[src/rtl/puf_pkg.sv]
`timescale 1ns/100ps
`default_nettype none
// +----------------------------------------------------------------------------+
// | Module   : puf_pkg                                                         |
// | Brief    : Shared types for the RO PUF response reader.                    |
// | Revision : 1.0                                                             |
// +----------------------------------------------------------------------------+
package puf_pkg;

    localparam int CHALLENGE_W = 12;
    localparam int CFG_W       = 3;

    typedef enum logic [2:0] {
        IDLE   = 3'd0,
        SETTLE = 3'd1,
        COUNT  = 3'd2,
        STOP   = 3'd3,
        DONE   = 3'd4
    } rd_state_t;

    typedef struct packed {
        logic [CFG_W-1:0] sel_b;
        logic [CFG_W-1:0] bx_b;
        logic [CFG_W-1:0] sel_a;
        logic [CFG_W-1:0] bx_a;
    } challenge_t;

endpackage
`default_nettype wire

[src/rtl/ro_edge_counter.sv]
`timescale 1ns/100ps
`default_nettype none
// +----------------------------------------------------------------------------+
// | Module   : ro_edge_counter                                                 |
// | Brief    : Synchronizes an oscillator output, detects rising edges and     |
// |            counts them with saturation.                                    |
// | Revision : 1.0                                                             |
// +----------------------------------------------------------------------------+
module ro_edge_counter #(
    parameter int CNT_W       = 16,
    parameter int SYNC_STAGES = 2
) (
    input  logic             clk,
    input  logic             rst_n,
    input  logic             i_ro,
    input  logic             i_clr,
    input  logic             i_en,
    output logic [CNT_W-1:0] o_count
);

    localparam logic [CNT_W-1:0] C_CNT_MAX = '1;

    (* ASYNC_REG = "TRUE" *) logic [SYNC_STAGES-1:0] r_sync;
    logic             r_prev;
    logic [CNT_W-1:0] r_count;
    logic             w_rise;

    always_ff @(posedge clk) begin
        if (!rst_n) begin
            r_sync <= '0;
            r_prev <= 1'b0;
        end else begin
            r_sync <= {r_sync[SYNC_STAGES-2:0], i_ro};
            r_prev <= r_sync[SYNC_STAGES-1];
        end
    end

    assign w_rise = r_sync[SYNC_STAGES-1] & ~r_prev;

    always_ff @(posedge clk) begin
        if (!rst_n || i_clr) begin
            r_count <= '0;
        end else if (i_en && w_rise && (r_count != C_CNT_MAX)) begin
            r_count <= r_count + 1'b1;
        end
    end

    assign o_count = r_count;

endmodule
`default_nettype wire

[src/rtl/ro_response_reader.sv]
`timescale 1ns/100ps
`default_nettype none
// +----------------------------------------------------------------------------+
// | Module   : ro_response_reader                                              |
// | Brief    : Runs one challenge on a ring-oscillator pair, counts edges over |
// |            a fixed gate window and produces one response bit.             |
// | Revision : 1.0                                                             |
// +----------------------------------------------------------------------------+
module ro_response_reader
    import puf_pkg::*;
#(
    parameter int WINDOW_CYC  = 4096,
    parameter int SETTLE_CYC  = 16,
    parameter int CNT_W       = 16,
    parameter int SYNC_STAGES = 2
) (
    input  logic                   CLK,
    input  logic                   RST_N,
    input  logic                   START,
    input  logic [CHALLENGE_W-1:0] CHALLENGE,
    output logic                   BUSY,
    output logic                   RO_EN,
    output logic [CFG_W-1:0]       SEL_A,
    output logic [CFG_W-1:0]       BX_A,
    output logic [CFG_W-1:0]       SEL_B,
    output logic [CFG_W-1:0]       BX_B,
    input  logic                   RO_A,
    input  logic                   RO_B,
    output logic                   RESP,
    output logic                   TIE,
    output logic                   RESP_VALID,
    input  logic                   RESP_READY,
    output logic [CNT_W-1:0]       COUNT_A,
    output logic [CNT_W-1:0]       COUNT_B
);

    localparam int C_TMR_MAX = (WINDOW_CYC > SETTLE_CYC) ? WINDOW_CYC : SETTLE_CYC;
    localparam int C_TMR_W   = $clog2(C_TMR_MAX + 1);
    localparam logic [C_TMR_W-1:0] C_SETTLE_LAST = C_TMR_W'(SETTLE_CYC - 1);
    localparam logic [C_TMR_W-1:0] C_WINDOW_LAST = C_TMR_W'(WINDOW_CYC - 1);

    rd_state_t        r_state;
    rd_state_t        w_state_nxt;
    logic [C_TMR_W-1:0] r_tmr;
    challenge_t       r_cfg;
    logic             r_ro_en;
    logic             r_resp;
    logic             r_tie;
    logic [CNT_W-1:0] r_count_a;
    logic [CNT_W-1:0] r_count_b;
    logic [CNT_W-1:0] w_cnt_a;
    logic [CNT_W-1:0] w_cnt_b;
    logic             w_cnt_clr;
    logic             w_cnt_en;

    always_ff @(posedge CLK) begin
        if (!RST_N) begin
            r_state <= IDLE;
        end else begin
            r_state <= w_state_nxt;
        end
    end

    always_comb begin
        w_state_nxt = r_state;
        w_cnt_clr   = 1'b0;
        w_cnt_en    = 1'b0;
        case (r_state)
            IDLE: begin
                w_cnt_clr = 1'b1;
                if (START) w_state_nxt = SETTLE;
            end
            SETTLE: begin
                w_cnt_clr = 1'b1;
                if (r_tmr == C_SETTLE_LAST) w_state_nxt = COUNT;
            end
            COUNT: begin
                w_cnt_en = 1'b1;
                if (r_tmr == C_WINDOW_LAST) w_state_nxt = STOP;
            end
            STOP:    w_state_nxt = DONE;
            DONE:    if (RESP_READY) w_state_nxt = IDLE;
            default: w_state_nxt = IDLE;
        endcase
    end

    // Timer restarts on every state change so SETTLE and COUNT each start at zero.
    always_ff @(posedge CLK) begin
        if (!RST_N || (w_state_nxt != r_state)) begin
            r_tmr <= '0;
        end else if ((r_state == SETTLE) || (r_state == COUNT)) begin
            r_tmr <= r_tmr + 1'b1;
        end
    end

    always_ff @(posedge CLK) begin
        if (!RST_N) begin
            r_cfg   <= '0;
            r_ro_en <= 1'b0;
        end else begin
            if ((r_state == IDLE) && START) begin
                r_cfg <= challenge_t'(CHALLENGE);
            end
            r_ro_en <= (w_state_nxt == SETTLE) || (w_state_nxt == COUNT);
        end
    end

    ro_edge_counter #(
        .CNT_W       (CNT_W),
        .SYNC_STAGES (SYNC_STAGES)
    ) u_cnt_a (
        .clk     (CLK),
        .rst_n   (RST_N),
        .i_ro    (RO_A),
        .i_clr   (w_cnt_clr),
        .i_en    (w_cnt_en),
        .o_count (w_cnt_a)
    );

    ro_edge_counter #(
        .CNT_W       (CNT_W),
        .SYNC_STAGES (SYNC_STAGES)
    ) u_cnt_b (
        .clk     (CLK),
        .rst_n   (RST_N),
        .i_ro    (RO_B),
        .i_clr   (w_cnt_clr),
        .i_en    (w_cnt_en),
        .o_count (w_cnt_b)
    );

    always_ff @(posedge CLK) begin
        if (!RST_N) begin
            r_count_a <= '0;
            r_count_b <= '0;
            r_resp    <= 1'b0;
            r_tie     <= 1'b0;
        end else if (r_state == STOP) begin
            r_count_a <= w_cnt_a;
            r_count_b <= w_cnt_b;
            r_resp    <= (w_cnt_a > w_cnt_b);
            r_tie     <= (w_cnt_a == w_cnt_b);
        end
    end

    assign BUSY       = (r_state != IDLE);
    assign RESP_VALID = (r_state == DONE);
    assign RO_EN      = r_ro_en;
    assign SEL_A      = r_cfg.sel_a;
    assign BX_A       = r_cfg.bx_a;
    assign SEL_B      = r_cfg.sel_b;
    assign BX_B       = r_cfg.bx_b;
    assign RESP       = r_resp;
    assign TIE        = r_tie;
    assign COUNT_A    = r_count_a;
    assign COUNT_B    = r_count_b;

endmodule
`default_nettype wire

[config.mk]
export PLATFORM = ihp-sg13g2
export DESIGN_NAME = ro_response_reader
export DESIGN_NICKNAME = d
export VERILOG_FILES = /design/src/rtl/puf_pkg.sv /design/src/rtl/ro_edge_counter.sv /design/src/rtl/ro_response_reader.sv
export SDC_FILE = /design/constraint.sdc
export NUM_CORES = 1
export LEC_CHECK = 0
export BUFFER_PORTS_ARGS = -buffer_cell sg13g2_buf_4
export CORE_ASPECT_RATIO = 0.7
export CORE_MARGIN = 20
export CORE_UTILIZATION = 63
export DETAILED_ROUTE_END_ITERATION = 10
export HOLD_SLACK_MARGIN = 0.03
export PLACE_DENSITY_LB_ADDON = 0.3
export SYNTH_ARGS = -nofsm -noshare
export SYNTH_HDL_FRONTEND = slang
export SYNTH_SLANG_ARGS = --single-unit
[constraint.sdc]
create_clock -name CLK -period 2.1 [get_ports CLK]
set_input_delay 0.42 -clock CLK [delete_from_list [all_inputs] [get_ports CLK]]
set_output_delay 0.42 -clock CLK [all_outputs]
set_load 0.01 [all_outputs]
Yosys cells after proc, flatten, opt, wreduce, memory -nomap -nowiden:

Cells that the tools add are included.

* flip-flop bits (word level): 101
* bits of input ports: 18
* output and inout bits: 49
* word-level logic and storage cells: 57

* add/sub/neg operators: 3
* order comparisons: 1
* equal/unequal tests: 12
* mux-type cells: 7
* bitwise logic cells: 4
* reductions and logical operators: 13

Operator list (count)
* $add A16 B1 Y16 const B: 2
* $ne A16 B16 Y1 const B: 2
* $eq A16 B16 Y1: 1
* $gt A16 B16 Y1: 1
* $pmux W3 S5: 1
* $add A13 B1 Y13 const B: 1
* $eq A13 B12 Y1 const B: 1
* $eq A13 B4 Y1 const B: 1
* $mux W3: 4
* $eq A3 B2 Y1 const B: 3
* $eq A3 B1 Y1 const B: 2
* $logic_and A1 B1 Y1: 5
* $logic_or A1 B1 Y1: 4
* $eq A3 B3 Y1 const B: 1
* $logic_not A3 Y1: 1
* $ne A3 B3 Y1: 1
* $reduce_bool A3 Y1: 1
* $and A1 B1 Y1: 2
* $mux W1: 2
* $not A1 Y1: 2
* $reduce_or A2 Y1: 1
* $logic_not A1 Y1: 1

Depth between registers and ports, before layout:

Gate-level depths: netlist of the first run.

* depth after elaboration: 5
* depth in mapped cells: 9
* mapped depth without buffers: 6

Hierarchy:

From an unflattened synthesis of the first run, not the netlist that was laid out.

* cell total of the unflattened synthesis: 567
* area, all modules: 9402.2 µm²

By module, submodules not included
* ro_response_reader: times used 1, cells each 347, area each 5773.4 µm², seq. area each 3086.3 µm²
* ro_edge_counter: times used 2, cells each 110, area each 1814.4 µm², seq. area each 930.8 µm²

Least setup slack after synthesis of the first run:

No wires, ideal clock.

* path type: flip-flop to flip-flop
* from: register u_cnt_b.r_count[1], in the netlist u_cnt_b.o_count[1]
* to: register u_cnt_b.r_count[12], in the netlist u_cnt_b.o_count[12]
* setup time: 120 ps
* arrival time: 1253 ps
* required time: 1980 ps
* path slack: 727 ps
* cell stages (with the launch flop): 9
* path buffers: 2
* clock period less this slack: 1373 ps
* path through: dfrbpq_1 -> buf_16 -> and4_1 -> buf_8 -> nand4_1 -> nor4_2 -> nand4_1 -> xor2_1 -> nor2_2

* longest elaborated chain between the ends: 2
* elaborated cells on any way between the ends: 3
* those cells by class: 1 x add/sub; 1 x eq/ne; 1 x reduce/logical

Ends and longest elaborated chain
* start: declaration: line ro_edge_counter.sv:25 `logic [CNT_W-1:0] r_count;`
* start signal: assignment: line ro_edge_counter.sv:44 `r_count <= r_count + 1'b1;`
* parallel branches: the longest is 2 deep, another holds $add A16 B1 Y16

Parallel ways; which one is timed is not known.
A chain may end at the register's enable or synchronous reset.

Final worst setup path of the first run:

* from: register r_state[2]
* to: register u_cnt_b.r_count[12], in the netlist u_cnt_b.o_count[12]

* longest elaborated chain between the ends: 4
* elaborated cells on any way between the ends: 9
* those cells by class: 2 x eq/ne; 2 x mux; 5 x reduce/logical

Ends and longest elaborated chain
* start: declaration: line ro_response_reader.sv:42 `rd_state_t r_state;`
* start signal: assignment: line ro_response_reader.sv:60 `r_state <= w_state_nxt;`
* $eq A3 B1 Y1 (tied with other cells): line ro_response_reader.sv:68 `case (r_state)`
* $reduce_or A2 Y1 (no line) / $mux W1 (equally long branches)
* $mux W1 / $logic_and A1 B1 Y1 (equally long branches): line ro_response_reader.sv:68, ro_edge_counter.sv:43
* $logic_or A1 B1 Y1 / $logic_and A1 B1 Y1 (equally long branches): line ro_edge_counter.sv:41, ro_edge_counter.sv:43

Several ways; a longest one is shown, not always the timed one.

==> impl_metrics.json, run 1 <==
{
  "status": "finished with violations",
  "violations": "fanout limit",
  "placed_area_um2": 10800,
  "gp_congestion": 0.491,
  "antenna_cells": 0,
  "p_sw_uw": 646,
  "metal2_length_um": 8890,
  "avgViaCountPerCell": 5.50,
  "critical_path.cell_chain": "nor2_2 -> nand4_1 -> nor4_2 -> nand4_1 -> xor2_1 -> nor2_2",
  "min-delay-start": "u_cnt_b.r_sync[0]",
  "arrival_ns": 1.80,
  "syn-cell-area_um2": 9510,
  "tritoncts": "done",
  "num_vias": 3851,
  "yosys.area.top_type": "dfrbpq_1",
  "synth.area.mux_share_pct": 6.69,
  "synth_comb_area_leader": "simple AND/OR/NAND/NOR gates",
  "ant_nets": 0,
  "drc": 0,
  "worst_pin_slew_ns": 0.412,
  "coreArea_um2": 14400,
  "fp.dieH_um": 143,
  "max_clock_freq_mhz": 614,
  "setup-violations-final": 0,
  "overflow": 0,
  "synth_compound_area_share_pct": 4.02,
  "switching_share_pct": 14.4,
  "peakVddDrop_mv": 8.27,
  "slew_headroom_pct": 83.6,
  "antenna_found_initial": 0,
  "drt-initial-drc-count": 234,
  "cellPowerDensity_nw_per_um2": 388,
  "synthSimpleGateAreaFrac_pct": 22.8,
  "drive_gt1_share_pct": 13.1,
  "final_nets": 709,
  "period_needed_ns": 1.63,
  "taps": 0,
  "cts.sinks": 101,
  "io-pin-count": 67,
  "grt_start_max_net_pins": 17,
  "die_area_um2": 26700,
  "fin_crit_sh_pct": 77.6,
  "fanout_violations": 1,
  "route.metal3.wl_um": 7070,
  "drtPass1Iterations": 4,
  "max-cap-violations": 0,
  "clockBufferDepth": 2,
  "ctsHoldBuffers": 0,
  "yosysUniqueCellTypes": 34,
  "place_hpwl_um": 12200,
  "yosysWarnings": 1,
  "p_int_mw": 3.85,
  "skew_ns": 0.0109,
  "synth.area.top_cells": "dfrbpq_1, mux2_1, nor2_1",
  "rsz0062_at_grt": "false",
  "critPathMaxStageDelay_ns": 0.38,
  "htree_levels": 4,
  "start_util_pct": 66.1,
  "path_clk_slew_ns": 0.03,
  "critical_path_required_ns": 2.27,
  "startpoint": "r_state[2]",
  "hold_viol": 0,
  "grt_pass1_wl_um": 25800,
  "synth_top_area_share_pct": 52.0,
  "critPathKind": "reg2reg",
  "cts_made_buffers": 17,
  "r2r-start": "r_state[2]",
  "cts-resized-gates": 0,
  "p_leak_nw": 260,
  "fin_area_um2": 11600,
  "setup.worst_path.end_class": "flop",
  "wl_metal4_um": 390,
  "critPathMaxFanout": 7,
  "grt_pass1_vias": 3924,
  "area_growth_pct": 21.9,
  "routedWlPerCell_um": 23.4,
  "post-cts-setup-buffers": 0,
  "ys_seq_area_share_pct": 52.0,
  "power_frac_seq_pct": 58.7,
  "grtUsageTotal_pct": 8.58,
  "cts_root_buffer": "buf_8",
  "finalSetupTns_ns": 0,
  "power_frac_clock_pct": 38.3,
  "ys_ff_latch": 101,
  "path_buf_inv": 0,
  "top_layer": "Metal5",
  "fill_cells": 532,
  "synth.avg_cell_area_um2": 17.8,
  "power_frac_comb_pct": 3.0,
  "routed_wl_um": 16400,
  "fin_hold_ws_ns": 0.264,
  "maxSlewViolCount": 0,
  "fin_util_pct": 80.6,
  "std_cell_rows": 26,
  "syn_inst": 534,
  "clock_latency_ns": 0.30,
  "die_x_um": 187,
  "crit_slowest_cell": "nand4_1",
  "holdCritPathClass": "reg2reg",
  "crit_family": "simple AND/OR/NAND/NOR gates",
  "start_kind": "flop",
  "portBuffers": 66,
  "final_cell_mix": "dfrbpq_1, tiehi, nor2_1",
  "synth_xor_area_share_pct": 7.48
}
## power by group through the flow
stage	Sequential, mW	Clock [mW]	Combinational [mW]
6_report	2.64	1.72	0.134
5_1_grt	2.64	1.82	0.149
4_1_cts	2.64	1.74	0.130
3_5_place_dp	2.66	0	0.127
3_3_place_gp	2.66	0	0.123
2_1_floorplan	2.66	0	0.0747
## cells in the mapped netlist
cell,number
a21oi_1,20
a21oi_2,2
a221oi_1,4
a22oi_1,3
and2_1,43
and2_2,1
and3_1,8
and4_1,6
buf_1,26
buf_16,2
buf_2,15
buf_4,3
buf_8,5
dfrbpq_1,101
inv_1,15
mux2_1,34
mux2_2,1
nand2_1,29
nand2b_1,20
nand3_1,20
nand3b_1,1
nand4_1,12
nor2_1,71
nor2_2,2
nor2b_1,10
nor3_1,10
nor3_2,1
nor4_1,7
nor4_2,2
o21ai_1,9
or2_1,1
tiehi,1
xnor2_1,18
xor2_1,31
## worst paths after layout
check / cells past startpoint / slack [ns] / to
hold reg to reg: 1 / 0.26 / u_cnt_b.r_sync[1]
setup / recovery: 6 / 0.47 / u_cnt_b.o_count[12]
hold / removal: 1 / 0.26 / u_cnt_b.r_sync[1]
setup reg to reg: 6 / 0.47 / u_cnt_b.o_count[12]
## flip-flops by register name, summed over array words and instances, names as in the netlist, 13 cells and up
name             flops
u_cnt_a.o_count     16
r_tmr               13
u_cnt_b.o_count     16
COUNT_B             16
COUNT_A             16
## per-stage QoR
stage               instances  setup WS, ns  power [mW]
CTS                       700         0.506        4.52
global placement          672         0.606        2.79
global route              700         0.333        4.61
finish                    700         0.471        4.50
detailed placement        672         0.540        2.79
floorplan                 634         0.727        2.74
## metal layers
metal   global-route usage (%)  vias up
Metal2                    22.0     1716
Metal1                       -     2053
Metal4                   0.103        2
Metal3                    13.3       80
Metal5                       0        -
## kinds of logic after synthesis
logic type	count (synthesis)
AOI/OAI and AO/OA	38
xor gates and xnor gates	49
buffers and inverters	66
DFF	101
muxes	35
other	1
and+or+nand+nor	244
## area by class of cell
type / count / area [um2] / area share, %
Timing Repair Buffer: 89 / 1120 / 9.70
Tie cell: 101 / 733 / 6.32
Sequential cell: 101 / 4950 / 42.7
Clock buffer: 17 / 749 / 6.46
Clock inverter: 11 / 59.9 / 0.516
Inverter: 15 / 81.6 / 0.704
Multi-Input combinational cell: 366 / 3900 / 33.6
(Power assumes the default switching activity.)
==> run 2: changes to the inputs <==
CORE_UTILIZATION = 58   (was 63)
clock period = 1.7 ns   (was 2.1 ns; I/O delays follow)
==> run 2 against run 1 <==
Net effect:
- the flow still finishes with violations (fanout limit)
- maximum frequency grew 3.4%
- global-route usage shrank 0.50 points
- clock power grew 24%
- critical path type unchanged
==> impl_metrics.json, run 2 (synthesized netlist as in run 1, its figures left out) <==
{
  "grtUsageTotal_pct": 8.08,
  "coreArea_um2": 15600,
  "io-pin-count": 67,
  "cts.sinks": 101,
  "rsz0062_at_grt": "false",
  "p_int_mw": 4.76,
  "die_x_um": 193,
  "power_frac_clock_pct": 38.4,
  "reg2reg_slack_ns": 0.12,
  "ctsHoldBuffers": 0,
  "metal2_length_um": 8790,
  "path_clk_slew_ns": 0.03,
  "num_vias": 3868,
  "route.metal3.wl_um": 7420,
  "arrival_ns": 1.73,
  "portBuffers": 66,
  "setup.worst_path.end_class": "flop",
  "setup-violations-final": 0,
  "wl_metal4_um": 394,
  "cts-resized-gates": 0,
  "drtPass1Iterations": 4,
  "tritoncts": "done",
  "routed_wl_um": 16600,
  "avgViaCountPerCell": 5.45,
  "gp_congestion": 0.487,
  "drive_gt1_share_pct": 13.5,
  "maxSlewViolCount": 0,
  "grt_pass1_wl_um": 26400,
  "holdCritPathClass": "in2reg",
  "slew_headroom_pct": 82.8,
  "std_cell_rows": 27,
  "grt_start_max_net_pins": 17,
  "cts_made_buffers": 17,
  "power_frac_comb_pct": 2.9,
  "power_frac_seq_pct": 58.7,
  "die_area_um2": 28400,
  "fin_hold_ws_ns": 0.201,
  "cts_root_buffer": "buf_8",
  "worst_pin_slew_ns": 0.431,
  "antenna_cells": 0,
  "p_leak_nw": 316,
  "period_needed_ns": 1.58,
  "clock_latency_ns": 0.30,
  "p_total_mw": 5.56,
  "drc": 0,
  "drt-initial-drc-count": 223,
  "status": "finished with violations",
  "critPathMaxFanout": 8,
  "switching_share_pct": 14.4,
  "max_clock_freq_mhz": 635,
  "fanout_violations": 1,
  "critical_path_required_ns": 1.85,
  "peakVddDrop_mv": 13.5,
  "ant_nets": 0,
  "layout.cells.non_filler": 710,
  "max-cap-violations": 0,
  "start_util_pct": 61.1,
  "area_growth_pct": 22.8,
  "taps": 0,
  "skew_ns": 0.00868,
  "overflow": 0,
  "fin_area_um2": 11700,
  "htree_levels": 4,
  "antenna_found_initial": 0,
  "final_cell_mix": "dfrbpq_1, tiehi, nor2_1",
  "fp.dieH_um": 147,
  "post-cts-setup-buffers": 0,
  "hold_viol": 0,
  "placedCellCount": 682,
  "grt_pass1_vias": 4030,
  "violations": "fanout limit",
  "clockBufferDepth": 2,
  "place_hpwl_um": 12800,
  "start_kind": "flop",
  "finalSetupTns_ns": 0,
  "critPathKind": "reg2reg",
  "fin_crit_sh_pct": 92.7,
  "final_nets": 719,
  "p_sw_uw": 801,
  "routedWlPerCell_um": 23.4,
  "placed_area_um2": 10900,
  "cellPowerDensity_nw_per_um2": 476
}
-- run 2: changes by cell type in the layout (fill, tap and decap cells not counted), sizes merged --
cell  change
buf      +10
-- run 2: worst max-delay path, stage by stage, from the launching register on --
cell and delay [ns]:
dfrbpq_1 0.28, and4_1 0.27, nand4_1 0.21, nor4_2 0.30
buf_1 0.19, nand2_1 0.08, a221oi_1 0.12
-- run 2: routing by layer --
| metal | GRT usage, % | part of all wire [%] | vias to the layer above |
|---|---|---|---|
| Metal1 | - | - | 2070 |
| Metal2 | 19.9 | 53 | 1714 |
| Metal3 | 13.2 | 45 | 84 |
| Metal4 | 0 | 2.4 | 0 |
| Metal5 | 0 | 0 | - |
-- run 2: final timing paths --
check | start | endpoint | cells past startpoint
worst max register to register | u_cnt_b.o_count[0] | u_cnt_b.o_count[13] | 6
worst max-delay path | u_cnt_b.o_count[0] | u_cnt_b.o_count[13] | 6
worst min-delay path | RO_A | u_cnt_a.r_sync[0] | 2
worst min register to register | u_cnt_a.r_sync[0] | u_cnt_a.r_sync[1] | 1
-- run 2: power groups by stage --
stage	registers, mW	clock network, mW	logic, mW
6_report	3.26	2.13	0.163
5_1_grt	3.26	2.26	0.183
4_1_cts	3.26	2.18	0.160
3_5_place_dp	3.29	0	0.158
3_3_place_gp	3.29	0	0.155
2_1_floorplan	3.29	0	0.0923
-- run 2: final cells by class --
class                   instances  area, um2
clock inverters                11       59.9
multi-input cells             366       3900
repair buffers                 99       1220
fillers                       690       3890
inverters                      15       81.6
tie cells                     101        733
flip-flops and latches        101       4950
clock buffers                  17        749
-- run 2: per-stage QoR --
| stage | setup slack [ns] | util [%] |
|---|---|---|
| finish | 0.124 | 75.0 |
| global route | 0.0511 | 75.0 |
| CTS | 0.166 | 75.0 |
| detailed placement | 0.175 | 69.8 |
| global placement | 0.262 | 69.8 |
| floorplan | 0.327 | - |
==> run 3: changes to the inputs <==
CAP_MARGIN = 10   (was unset)
PLACE_DENSITY = 0.82   (was unset)
PLACE_DENSITY_LB_ADDON = unset   (was 0.3)
==> run 3 against run 2 <==
Net effect:
- the run still ends with fanout limit unresolved
- maximum frequency grew 2.5%
- clock skew grew 0.0033 ns
- power shrank 0.14%
- global-route usage shrank 0.12 points
- cell count is the same
- sequential power is essentially flat
- worst hold slack lost 0.0088 ns
- utilization is essentially flat
- register-to-register slack gained 0.04 ns
- critical path depth is the same
- largest cell class unchanged
==> impl_metrics.json, run 3 (synthesized netlist as in run 1, its figures left out) <==
{
  "start_util_pct": 61.1,
  "routedWlPerCell_um": 22.9,
  "post-place-ws_ns": 0.231,
  "tritoncts": "done",
  "rsz0062_at_grt": "false",
  "fp.dieH_um": 147,
  "arrival_ns": 1.69,
  "antenna_cells": 0,
  "io-pin-count": 67,
  "overflow": 0,
  "reg2reg_slack_ns": 0.16,
  "drt-initial-drc-count": 277,
  "taps": 0,
  "cts_made_buffers": 17,
  "critical_path_required_ns": 1.86,
  "critPathMaxFanout": 8,
  "drtPass1Iterations": 4,
  "routed_wl_um": 16200,
  "grt_pass1_wl_um": 25900,
  "cts_root_buffer": "buf_8",
  "fanout_violations": 1,
  "place_hpwl_um": 12700,
  "path_clk_slew_ns": 0.03,
  "holdCritPathClass": "in2reg",
  "clockBufferDepth": 2,
  "ctsHoldBuffers": 0,
  "std_cell_rows": 27,
  "fill_cells": 642,
  "placed_area_um2": 10900,
  "p_leak_nw": 327,
  "drive_gt1_share_pct": 13.4,
  "setup-violations-final": 0,
  "max_clock_freq_mhz": 651,
  "setup.worst_path.end_class": "flop",
  "post-cts-setup-buffers": 0,
  "antenna_found_initial": 0,
  "grtUsageTotal_pct": 7.96,
  "drc": 0,
  "fin_hold_ws_ns": 0.192,
  "gp_congestion": 0.489,
  "num_vias": 3844,
  "worst_pin_slew_ns": 0.490,
  "cts-resized-gates": 0,
  "clock_latency_ns": 0.30,
  "placedCellCount": 682,
  "fin_crit_sh_pct": 90.4,
  "critPathKind": "reg2reg",
  "ant_nets": 0,
  "period_needed_ns": 1.54,
  "start_kind": "flop",
  "die_area_um2": 28400,
  "portBuffers": 66,
  "avgViaCountPerCell": 5.41,
  "area_growth_pct": 22.8,
  "fin_util_pct": 75.0,
  "status": "finished with violations",
  "coreArea_um2": 15600,
  "htree_levels": 4,
  "hold_viol": 0,
  "grt_pass1_vias": 4023,
  "layout.cells.non_filler": 710,
  "p_total_mw": 5.55,
  "violations": "fanout limit",
  "peakVddDrop_mv": 7.01,
  "grt_start_max_net_pins": 17,
  "max-cap-violations": 0,
  "final_cell_mix": "dfrbpq_1, tiehi, nor2_1",
  "cts.sinks": 101,
  "fin_area_um2": 11700,
  "skew_ns": 0.0120,
  "finalSetupTns_ns": 0,
  "final_nets": 719,
  "cellPowerDensity_nw_per_um2": 475,
  "maxSlewViolCount": 0,
  "die_x_um": 193,
  "slew_headroom_pct": 80.5,
  "fin_ws_ns": 0.163
}
run 3: cell count changes in the layout (fill, tap and decap cells not counted):
cell   previous run  this run
buf_4            68        67
buf_1            29        30
run 3: where the power goes:
group          internal, mW  switching, mW  total [mW]
clock network          1.43          0.697        2.12
registers              3.25         0.0118        3.26
logic                0.0792         0.0842       0.164
total                  4.76          0.793        5.55
run 3: worst paths after layout:
check,start,to,depth (start not counted)
max,u_cnt_b.o_count[1],u_cnt_b.o_count[13],6
min,RO_B,u_cnt_b.r_sync[0],2
max reg2reg,u_cnt_b.o_count[1],u_cnt_b.o_count[13],6
min reg2reg,u_cnt_a.r_sync[0],u_cnt_a.r_sync[1],1
run 3: routing by layer:
metal	up-vias	GRT usage, %	wire [um]	share of wire, %
Metal3	72	12.7	7290	45
Metal1	2066	-	-	-
Metal5	-	0	0	0
Metal2	1706	19.8	8590	53
Metal4	0	0.0628	367	2.3
run 3: layout make-up:
| cell class | instances | area [um2] | area share [%] |
|---|---|---|---|
| Clock buffer | 17 | 749 | 6.42 |
| Clock inverter | 11 | 59.9 | 0.513 |
| Inverter | 15 | 81.6 | 0.699 |
| Multi-Input combinational cell | 366 | 3900 | 33.4 |
| Sequential cell | 101 | 4950 | 42.4 |
| Tie cell | 101 | 733 | 6.28 |
| Timing Repair Buffer | 99 | 1210 | 10.3 |
run 3: worst max-delay path: stages, from the launching register on:
cell and delay, ns:
dfrbpq_1 0.28, and4_1 0.28, nand4_1 0.21, nor4_2 0.26
buf_1 0.17, nand2_1 0.08, a221oi_1 0.12
